## src/rtl/ddr_game_controller.sv

```systemverilog
// ddr_game_controller: DDR game FSM, beat-synchronous move judging, lives/score/combo tracking
module ddr_game_controller #(
    parameter int NUM_ARROWS_BITS = 4,
    parameter int STATE_BITS      = 1,
    parameter int START_LIVES     = 5,
    parameter int ARROW_NONE      = 20,
    parameter int SCORE_MAX       = 9999
) (
    input  logic                     clk,
    input  logic                     rst_n,
    input  logic                     metronome_clk,
    input  logic                     start_btn,
    input  logic                     pause_btn,
    input  logic [NUM_ARROWS_BITS:0] cur_arrow3,
    input  logic [NUM_ARROWS_BITS:0] player_move,
    input  logic                     player_valid,
    output logic [STATE_BITS:0]      state,
    output logic [2:0]               lives,
    output logic [13:0]              score,
    output logic [13:0]              combo,
    output logic [13:0]              max_combo,
    output logic                     hit_pulse,
    output logic                     miss_pulse
);
    typedef enum logic [STATE_BITS:0] {IDLE, GAME, PAUSE, OVER} state_t;
    localparam logic [NUM_ARROWS_BITS:0] NONE = (NUM_ARROWS_BITS+1)'(ARROW_NONE);
    localparam logic [13:0] SMAX = 14'(SCORE_MAX);
    localparam logic [2:0] LIVES0 = 3'(START_LIVES);
    state_t cur, nxt;
    logic m1, m2, m3, beat, judge, hit, miss, got, got_n;
    logic [NUM_ARROWS_BITS:0] cap, cap_n;
    logic [2:0] lives_n;
    logic [13:0] score_n, combo_n, max_n;
    assign state = cur;
    assign beat  = m2 & ~m3;
    // a captured NONE means no move was made this window
    assign judge = cur == GAME && beat && !(cur_arrow3 == NONE && cap == NONE);
    assign hit   = judge && cap == cur_arrow3;
    assign miss  = judge && !hit;
    always_ff @(posedge clk)
        if (!rst_n) cur <= IDLE;
        else cur <= nxt;
    always_ff @(posedge clk)
        if (!rst_n) begin
            {m3, m2, m1} <= '0;
            lives        <= LIVES0;
            score        <= '0;
            combo        <= '0;
            max_combo    <= '0;
            hit_pulse    <= 1'b0;
            miss_pulse   <= 1'b0;
            cap          <= NONE;
            got          <= 1'b0;
        end else begin
            {m3, m2, m1} <= {m2, m1, metronome_clk};
            lives        <= lives_n;
            score        <= score_n;
            combo        <= combo_n;
            max_combo    <= max_n;
            hit_pulse    <= hit;
            miss_pulse   <= miss;
            cap          <= cap_n;
            got          <= got_n;
        end
    always_comb begin
        nxt     = cur;
        lives_n = lives;
        score_n = score;
        combo_n = combo;
        max_n   = max_combo;
        cap_n   = cap;
        got_n   = got;
        case (cur)
            IDLE: if (start_btn) begin
                nxt     = GAME;
                lives_n = LIVES0;
                score_n = '0;
                combo_n = '0;
                max_n   = '0;
            end
            GAME: begin
                if (hit) begin
                    score_n = score >= SMAX ? SMAX : score + 14'd1;
                    combo_n = combo >= SMAX ? SMAX : combo + 14'd1;
                    max_n   = combo_n > max_combo ? combo_n : max_combo;
                end
                if (miss) begin
                    lives_n = lives == 3'd0 ? lives : lives - 3'd1;
                    combo_n = '0;
                end
                nxt = lives_n == 3'd0 ? OVER : pause_btn ? PAUSE : GAME;
                // a strobe on the beat cycle opens the next window
                cap_n = beat ? (player_valid ? player_move : NONE) : (player_valid && !got ? player_move : cap);
                got_n = beat ? player_valid : got | player_valid;
            end
            PAUSE: nxt = pause_btn ? GAME : PAUSE;
            default: nxt = start_btn ? IDLE : OVER;
        endcase
        if (nxt != GAME) begin
            cap_n = NONE;
            got_n = 1'b0;
        end
    end
endmodule

```

## config.mk

```make
export PLATFORM = asap7
export DESIGN_NAME = ddr_game_controller
export DESIGN_NICKNAME = d
export VERILOG_FILES = /design/src/rtl/ddr_game_controller.sv
export SDC_FILE = /design/constraint.sdc
export NUM_CORES = 1
export LEC_CHECK = 0
export ABC_AREA = 1
export BUFFER_PORTS_ARGS = -buffer_cell BUFx2_ASAP7_75t_R
export CAP_MARGIN = 20
export CORE_AREA = 1 1 12.2 12.4
export CORNER = TC
export DETAILED_ROUTE_END_ITERATION = 12
export DIE_AREA = 0 0 13.2 13.4
export PLACE_DENSITY = 0.73
export SLEW_MARGIN = 15
export SYNTH_ARGS = -nofsm -noshare
export SYNTH_HDL_FRONTEND = slang
export SYNTH_SLANG_ARGS = --single-unit
```

## constraint.sdc

```tcl
# times in ps, capacitances in fF
create_clock -name clk -period 437 [get_ports clk]
set_input_delay 21.85 -clock clk [delete_from_list [all_inputs] [get_ports clk]]
set_output_delay 21.85 -clock clk [all_outputs]
set_load 2 [all_outputs]
```

==> results of run 1 <==
==> power breakdown <==
| group | leakage [nW] | internal, mW | total [mW] | switching, mW |
|---|---|---|---|---|
| registers | 12.9 | 0.165 | 0.173 | 0.00789 |
| logic | 69.7 | 0.0502 | 0.108 | 0.0581 |
| clock network | 2.76 | 0.0868 | 0.149 | 0.0621 |
==> layout make-up <==
class	instances	area, µm²	share of cell area (%)
repair buffers	134	11.4	14.4
inverters	94	4.36	5.50
clock buffers	14	1.95	2.46
multi-input cells	392	42.1	53.1
flip-flops and latches	58	16.9	21.4
well taps	82	2.39	3.01
clock inverters	2	0.146	0.184
==> worst max-delay path, delay by kind of cell (launching register included) <==
kind	cells	cell delay, ps
flops	1	71
xor+xnor	1	39
compound gates	3	60
simple gates	10	167
buf+inv	3	78
==> registers in the layout, summed over array words and instances, names as in the netlist, 2 cells and up <==
name and count:
lives 3, cap 5, max_combo 14, combo 14, state 2, score 14
==> layout by cell type (no fill, tap or decap), types with 2 or more instances in the layout <==
master	count
NOR2x2	21
NAND2x2	5
BUFx3	51
AO32x1	3
BUFx10	2
BUFx6f	12
INVx2	5
BUFx4f	2
AOI21x1	23
BUFx2	71
AO21x1	40
AND2x2	36
AO22x1	2
AND4x1	3
DFFHQNx1	56
NAND3x1	8
XNOR2x2	2
NAND3x2	3
NOR3x1	5
INVx1	87
AND3x1	37
OAI21x1	38
NOR2x1	53
BUFx4	9
AND2x4	14
OR3x1	10
XOR2x2	20
DFFHQNx2	2
NAND2x1	52
OA21x2	13
INVx3	3
==> logic make-up (layout without fill, tap and decap cells) <==
logic type	count (synthesis)	count (layout)	synth area share [%]
AOI/OAI and AO/OA	120	120	19.6
xor gates and xnor gates	22	22	5.46
adders and majority gates	1	1	0.203
buffers and inverters	115	244	10.2
DFF	58	58	26.2
and+or+nand+nor	249	249	38.3
==> what timing repair did <==
item | 4_1_cts | 5_1_grt
gates resized for setup | 7 | 15
hold endpoints to repair | 5 | 0
hold buffers | 6 | 0
cloned | 2 | 0
endpoints found under the setup margin | 6 | 14
setup buffers | 6 | 27
pin swaps | 5 | 15
==> final timing paths <==
check | start | end | slack (ps) | cells past startpoint
worst max-delay path | combo[0] | max_combo[2] | 4 | 17
worst min-delay path | rst_n | state[0] | 3 | 3
worst min register to register | m1 | m2 | 50 | 1
worst max register to register | combo[0] | max_combo[2] | 4 | 17
==> per-layer routing <==
layer	GRT usage, %	up-vias	share of wire (%)
M1	-	2033	-
M2	20.3	2595	38
M3	19.4	232	51
M4	2.32	44	8.1
M5	2.81	0	2.9
M6	0	0	0
M7	0	-	0
==> through the flow <==
step,hold slack [ps],TNS [ps]
floorplan,27.9,-54.1
global placement,44.5,0
detailed placement,44.8,-11.1
CTS,1.23,0
global route,1.59,-139
finish,2.96,0
==> run_results.csv, run 1 <==
group,metric,value,unit
outcome,status,"completed",
cts,cts_tree,"built",
cells_and_area,area.growth.synth_to_final,22.8,%
sta,finalCritPeriodShare,99.0,%
global_routing,grt_first_pass_wirelength,2.14,mm
global_routing,grt_util_all_layers,9.24,%
placement,portBuffers,64,
detailed_routing,dr.pass1.iters,3,
flow_run,maxCapViolations,0,
die,io_pins,65,
critical_path,path_cells,"NOR2x2, BUFx4f, INVx2, NOR2x1, NAND2x1, NAND2x1, NOR2x1, XOR2x2, NOR2x1, NAND2x1, NOR2x1, NAND2x1, AOI21x1, OAI21x1, BUFx6f, OAI21x1, NOR2x2",
cells_and_area,fin_area,79.3,µm²
logic_synthesis,syn-num-nets,581,
detailed_routing,vias,4904,
sta,rsz0062_at_grt,"yes",
cts,clock-sinks,58,
placement,gp_congestion,0.529,
logic_synthesis,synth-seq-cells,58,
global_routing,gr-total-overflow,0,
pwr,ir_drop,2.39,mV
detailed_routing,drtIter0Drc,49,
die,core,123,µm²
detailed_routing,dr_wl_m3,683,µm
critical_path,slowest_delay,71,ps
detailed_routing,drt-wirelength-per-cell,1.73,µm
min_path,hold_class,"in2reg",
logic_synthesis,synthTopCellsByArea,"DFFHQNx1 (26%), NAND2x1 (7.4%), NOR2x1 (7.4%), OAI21x1 (6.9%), INVx1 (6.0%)",
cells_and_area,nFillCells,650,
cells_and_area,fin_util,64.4,%
placement,dpl.cell_count,719,
critical_path,cpMaxStageDelayCell,"DFFHQNx1",
die,die_y,13.4,µm
global_routing,grt_start_max_net_pins,28,
critical_path,cp_max_fo,8,
cells_and_area,num_antenna_cells,0,
critical_path,path_class,"reg2reg",
detailed_routing,drcViolationCount,0,
logic_synthesis,synth_cell_types,33,
critical_path,crit_path_start_kind,"flop",
logic_synthesis,syn_inst,565,
cts,clock-root-buffer,"BUFx4",
logic_synthesis,syn-cell-area,64.6,µm²
cts,h-tree-depth,3,
cts,path_clk_slew,21,ps
cells_and_area,drive_gt1_share,39.6,%
critical_path,crit_path_end_kind,"flop",
detailed_routing,drt-m2-wl,507,µm
detailed_routing,vias_per_cell,6.32,
cells_and_area,fin_nets,705,
placement,dp_hpwl,1.02,mm
critical_path,cp.arrival,482,ps
pwr,p_total,0.431,mW
die,dieArea,177,µm²
sta,timing.slew.headroom,56.4,%
logic_synthesis,ys_warn_count,1,
sta,finalSetupViolations,0,
logic_synthesis,async_reset_ff_share,0,%
logic_synthesis,synth_ff_type,"DFFHQNx1",
sta,fin_crit,433,ps
sta,slew_violations,0,
sta,worst_pin_slew,139,ps
critical_path,crit_required,486,ps
placement,dpl_cell_area,72.4,µm²
logic_synthesis,yosysMostFrequentCell,"INVx1",
cells_and_area,fin_cells,776,
cts,clock_latency,62,ps
die,initial_core_util,52.5,%
cts,clock_path_buffers,2,
logic_synthesis,yosysTopAreaCell,"DFFHQNx1",
placement,dp_slack,-2.20,ps
pwr,p_leak,85.4,nW
detailed_routing,postRouteWirelength,1.34,mm
pwr,powerDensity,5430,nW/µm²
logic_synthesis,syn_avg_cell_area,0.114,µm²
sta,fin_skew,3.56,ps
sta,clock.fmax,2310,MHz
global_routing,grt_pass1_vias,4677,
logic_synthesis,synth_top_area_share,26.2,%
cts,numCtsBuffers,9,
die,die_w,13.2,µm
detailed_routing,ant_nets,0,
sta,hold_viol,0,
detailed_routing,m4RoutedLength,109,µm
logic_synthesis,yosysSeqAreaShare,26.2,%
sta,fin_ws,4.27,ps
logic_synthesis,synth_common_cells,"INVx1 (89), DFFHQNx1 (58), NAND2x1 (55), NOR2x1 (55), AND2x2 (44)",
die,rows,41,
No activity file was read; power rests on OpenSTA's default activity.
==> inputs of run 2 (changes only) <==
- CTS_BUF_LIST: default -> BUFx8_ASAP7_75t_R BUFx16f_ASAP7_75t_R
==> run_results.csv, run 2 (synthesized netlist as in run 1, its figures left out) <==
group,metric,value,unit
outcome,status,"completed",
critical_path,crit_required,477,ps
sta,slew_violations,0,
global_routing,gr-total-overflow,0,
detailed_routing,drcViolationCount,0,
placement,dp_hpwl,1.02,mm
cells_and_area,final_common_cell,"INVx1",
pwr,internal_power,0.313,mW
cts,numCtsBuffers,9,
global_routing,grt_first_pass_wirelength,2.11,mm
global_routing,grt_start_max_net_pins,28,
cells_and_area,layout_common_cells,"INVx1 (88), BUFx2 (65), BUFx3 (59)",
sta,rsz0062_at_grt,"yes",
pwr,ir_drop,2.40,mV
min_path,hold_class,"in2reg",
detailed_routing,vias_per_cell,6.38,
pwr,p_comb_share,24.3,%
critical_path,path_class,"reg2reg",
sta,fin_crit,432,ps
cells_and_area,reg_top3,"combo (14), max_combo (14), score (14)",
die,die_y,13.4,µm
placement,gp_congestion,0.529,
die,dieArea,177,µm²
detailed_routing,drtIter0Drc,68,
detailed_routing,ant_nets,0,
cts,clock-sinks,58,
die,core,123,µm²
critical_path,cpMaxStageDelayCell,"DFFHQNx2",
flow_run,maxCapViolations,0,
die,io_pins,65,
cts,clock-root-buffer,"BUFx8",
placement,dpl.cell_count,719,
die,die_w,13.2,µm
sta,clock.fmax,2320,MHz
sta,timing.slew.headroom,57.3,%
sta,setup_tns,0,ps
cells_and_area,num_antenna_cells,0,
cells_and_area,fin_nets,707,
global_routing,grt_util_all_layers,9.13,%
pwr,p_leak,86.4,nW
detailed_routing,vias,4962,
cts,h-tree-depth,3,
die,rows,41,
critical_path,slowest_delay,75,ps
critical_path,cp.arrival,472,ps
cts,clock_path_buffers,2,
cts,cts_tree,"built",
die,initial_core_util,52.5,%
cells_and_area,area.growth.synth_to_final,23.2,%
pwr,power_switching,0.132,mW
sta,hold_viol,0,
detailed_routing,postRouteWirelength,1.35,mm
pwr,seqPwrFrac,39.3,%
global_routing,grt_pass1_vias,4628,
cells_and_area,fin_cells,778,
pwr,powerDensity,5580,nW/µm²
sta,fin_skew,2.87,ps
critical_path,path_cells,"AND2x2, NAND2x2, NOR2x2, AOI21x1, BUFx6f, NAND2x1, XOR2x2, NOR2x1, NAND2x1, NOR2x1, NAND2x1, AOI21x1, OAI21x1, BUFx6f, OAI21x1, NOR2x2",
detailed_routing,drt-wirelength-per-cell,1.73,µm
sta,finalSetupViolations,0,
sta,finalCritPeriodShare,98.8,%
cells_and_area,fin_util,64.6,%
pwr,p_total,0.444,mW
critical_path,crit_path_start_kind,"flop",
sta,worst_pin_slew,137,ps
critical_path,crit_top_cell,"NAND2x1",
cells_and_area,drive_gt1_share,39.4,%
critical_path,cp_max_fo,8,
cts,path_clk_slew,15,ps
pwr,clock_power_share,36.4,%
pwr,switching_share,29.6,%
detailed_routing,dr.pass1.iters,3,
cts,clock_latency,53,ps
critical_path,crit_path_end_kind,"flop",
placement,portBuffers,64,
run 2: changes by cell type in the layout (fill, tap and decap cells not counted), moves of 2 or more:
cell and change:
BUFx8 +10, BUFx4 -9, BUFx3 +8, BUFx2 -6, BUFx10 -2, BUFx4f -2
INVx2 +2
run 2: repair_timing:
| action | in CTS | in global routing |
|---|---|---|
| hold endpoints to repair | 1 | 0 |
| hold buffers | 1 | 0 |
| setup buffers | 0 | 40 |
| endpoints found under the setup margin | 5 | 14 |
| resized for setup | 0 | 21 |
| pin swaps | 1 | 20 |
| gates cloned | 0 | 2 |
run 2: routing by layer:
metal	GRT usage [%]	vias to the layer above	routed length [µm]	share of wire (%)
M5	3.14	0	40	3.0
M3	18.9	255	683	51
M6	0	0	0	0
M2	20.1	2626	507	38
M4	2.36	43	113	8.4
M1	-	2038	-	-
M7	0	-	0	0
run 2: final timing paths:
check	cells after the start	from	endpoint	slack, ps
max	16	combo[6]	max_combo[1]	5
min	3	metronome_clk	m1	5
max reg2reg	16	combo[6]	max_combo[1]	5
min reg2reg	1	m1	m2	50
run 2: power by group through the flow:
stage          logic [mW]  clock network [mW]  registers [mW]
3_5_place_dp        0.101                   0           0.179
5_1_grt             0.113               0.169           0.175
6_report            0.108               0.162           0.175
2_1_floorplan      0.0861                   0           0.178
4_1_cts             0.101               0.163           0.174
3_3_place_gp       0.0996                   0           0.179
run 2: layout make-up:
| type | instances | area, µm² |
|---|---|---|
| clock buffer | 11 | 2.07 |
| clock inverter | 5 | 0.306 |
| fill | 641 | 43.6 |
| inverter | 94 | 4.36 |
| multi-input combinational | 392 | 41.9 |
| sequential | 58 | 16.9 |
| tap | 82 | 2.39 |
| timing repair buffer | 136 | 11.6 |
run 2: stage by stage:
| step | hold WS [ps] | setup WS [ps] | cell area (µm²) |
|---|---|---|---|
| 6_report | 4.88 | 5.18 | 79.6 |
| 5_1_grt | 2.14 | -9.37 | 79.6 |
| 3_5_place_dp | 44.8 | -2.20 | 72.4 |
| 2_1_floorplan | 27.9 | -4.45 | 64.7 |
| 3_3_place_gp | 44.5 | 2.33 | 72.4 |
| 4_1_cts | 3.65 | 0.650 | 74.9 |
run 2: worst max-delay path: cells and delay by family, from the launching register on:
| family | cells | cell delay [ps] |
|---|---|---|
| xor gates and xnor gates | 1 | 38 |
| and+or+nand+nor | 9 | 149 |
| AOI/OAI and AO/OA | 4 | 88 |
| DFF | 1 | 75 |
| buffers and inverters | 2 | 64 |
==> inputs of run 3 (changes only) <==
- CORE_AREA: 1 1 12.2 12.4 -> 1 1 13.1 13.3
- DIE_AREA: 0 0 13.2 13.4 -> 0 0 14.1 14.3
- PLACE_DENSITY: 0.73 -> 0.64
==> run_results.csv, run 3 (synthesized netlist as in run 1, its figures left out) <==
group,metric,value,unit
critical_path,cp.arrival,469,ps
outcome,status,"completed",
pwr,switching_share,30.7,%
global_routing,gr-total-overflow,0,
placement,dp_slack,-4.28,ps
cells_and_area,fin_nets,693,
placement,dp_hpwl,1.05,mm
placement,portBuffers,64,
cells_and_area,layout_common_cells,"INVx1 (89), BUFx2 (65), DFFHQNx1 (57)",
die,core,146,µm²
critical_path,cpMaxStageDelayCell,"DFFHQNx1",
pwr,powerDensity,5480,nW/µm²
cells_and_area,multiInputGateArea,41.6,µm²
global_routing,grt_pass1_vias,4666,
die,rows,45,
detailed_routing,drtIter0Drc,64,
die,die_w,14.1,µm
pwr,power_switching,0.131,mW
cts,path_clk_slew,14,ps
detailed_routing,vias_per_cell,6.33,
detailed_routing,postRouteWirelength,1.35,mm
detailed_routing,ant_nets,0,
cells_and_area,drive_gt1_share,37.8,%
cells_and_area,reg_top3,"combo (14), max_combo (14), score (14)",
critical_path,path_class,"reg2reg",
critical_path,path_cells,"BUFx6f, INVx11, NOR2x2, NAND2x2, NOR2x2, AOI21x1, BUFx6f, NAND3x2, NAND2x1, NOR2x1, NAND2x1, BUFx3, OAI21x1, NAND2x1, AOI21x1, OAI21x1, BUFx6f, OAI21x1, NOR2x2",
cts,h-tree-depth,3,
sta,timing.slew.headroom,55.7,%
detailed_routing,drt-wirelength-per-cell,1.74,µm
critical_path,crit_family,"simple AND/OR/NAND/NOR gates",
sta,setup_tns,0,ps
cells_and_area,num_antenna_cells,0,
min_path,hold_class,"in2reg",
critical_path,crit_required,478,ps
sta,fin_ws,8.24,ps
pwr,clock_power_share,34.5,%
die,initial_core_util,44.2,%
critical_path,reg2reg_slack,8,ps
pwr,ir_drop,1.93,mV
cells_and_area,final_common_cell,"INVx1",
sta,slew_violations,0,
sta,rsz0062_at_grt,"yes",
global_routing,grt_start_max_net_pins,26,
global_routing,grt_util_all_layers,8.36,%
sta,clock.fmax,2330,MHz
critical_path,slowest_delay,52,ps
cells_and_area,nFillCells,791,
placement,gp_congestion,0.537,
pwr,p_comb_share,24.6,%
detailed_routing,m4RoutedLength,104,µm
sta,finalSetupViolations,0,
critical_path,crit_path_end_kind,"flop",
detailed_routing,vias,4886,
cts,clock-sinks,58,
sta,fin_skew,3.00,ps
pwr,seqPwrFrac,40.9,%
die,io_pins,65,
cells_and_area,regArea,16.9,µm²
critical_path,cp_num_buf_inv,5,
cts,numCtsBuffers,9,
die,die_y,14.3,µm
critical_path,crit_path_start_kind,"flop",
detailed_routing,dr.pass1.iters,4,
pwr,internal_power,0.296,mW
cells_and_area,fin_util,53.3,%
critical_path,cp_max_fo,8,
cts,cts_tree,"built",
detailed_routing,dr_wl_m3,679,µm
cts,clock-root-buffer,"BUFx8",
flow_run,maxCapViolations,0,
sta,worst_pin_slew,142,ps
cts,clock_latency,54,ps
detailed_routing,drcViolationCount,0,
sta,finalCritPeriodShare,98.1,%
detailed_routing,drt-m2-wl,532,µm
sta,fin_crit,429,ps
cells_and_area,area.growth.synth_to_final,20.7,%
global_routing,grt_first_pass_wirelength,2.18,mm
sta,hold_viol,0,
cts,clock_path_buffers,2,
pwr,p_leak,82.3,nW
pwr,p_total,0.428,mW
die,dieArea,202,µm²
-- run 3: changes by cell type in the layout (fill, tap and decap cells not counted), sizes merged --
cell  before  now
BUF      147  132
INV       99  100
-- run 3: timing repair --
item,4_1_cts,5_1_grt
cloned,0,2
endpoints found under the setup margin,5,14
setup buffers,1,22
hold buffers,1,0
resized for setup,0,13
endpoints found under the hold margin,1,0
pin swaps,0,30
-- run 3: cell type report --
cell class	count	area share (%)
Multi-Input combinational cell	392	53.4
Sequential cell	58	21.7
Timing Repair Buffer	122	13.1
Inverter	94	5.59
Tap cell	90	3.37
Clock buffer	10	2.24
Clock inverter	6	0.524
-- run 3: final timing paths --
| kind | end | from | cells after the start |
|---|---|---|---|
| worst max register to register | max_combo[2] | combo[12] | 19 |
| worst min-delay path | m1 | metronome_clk | 3 |
| worst min register to register | m2 | m1 | 1 |
| worst max-delay path | max_combo[2] | combo[12] | 19 |
-- run 3: power by group through the flow --
stage                     Combinational (mW)  Sequential, mW  Clock, mW
after detailed placement               0.101           0.179          0
after floorplan                       0.0861           0.178          0
final                                  0.105           0.175      0.147
after global routing                   0.110           0.175      0.154
after global placement                 0.100           0.179          0
after CTS                              0.102           0.175      0.150
-- run 3: through the flow --
step,cell area [µm²],instances,hold WS [ps]
2_1_floorplan,64.7,565,27.9
4_1_cts,75.2,748,2.34
5_1_grt,78.0,772,2.58
6_report,78.0,772,4.00
3_5_place_dp,72.8,730,44.5
3_3_place_gp,72.8,730,44.5
-- run 3: layer usage --
layer	up-vias	GRT usage [%]	part of all wire, %
M7	-	0	0
M6	0	0	0
M5	0	1.94	2.3
M4	42	2.84	7.7
M3	229	17.1	50
M2	2606	18.5	39
M1	2009	-	-
-- run 3: worst min-delay path, stage by stage --
cell and delay [ps]:
BUFx2 15, BUFx2 17, AND2x2 17
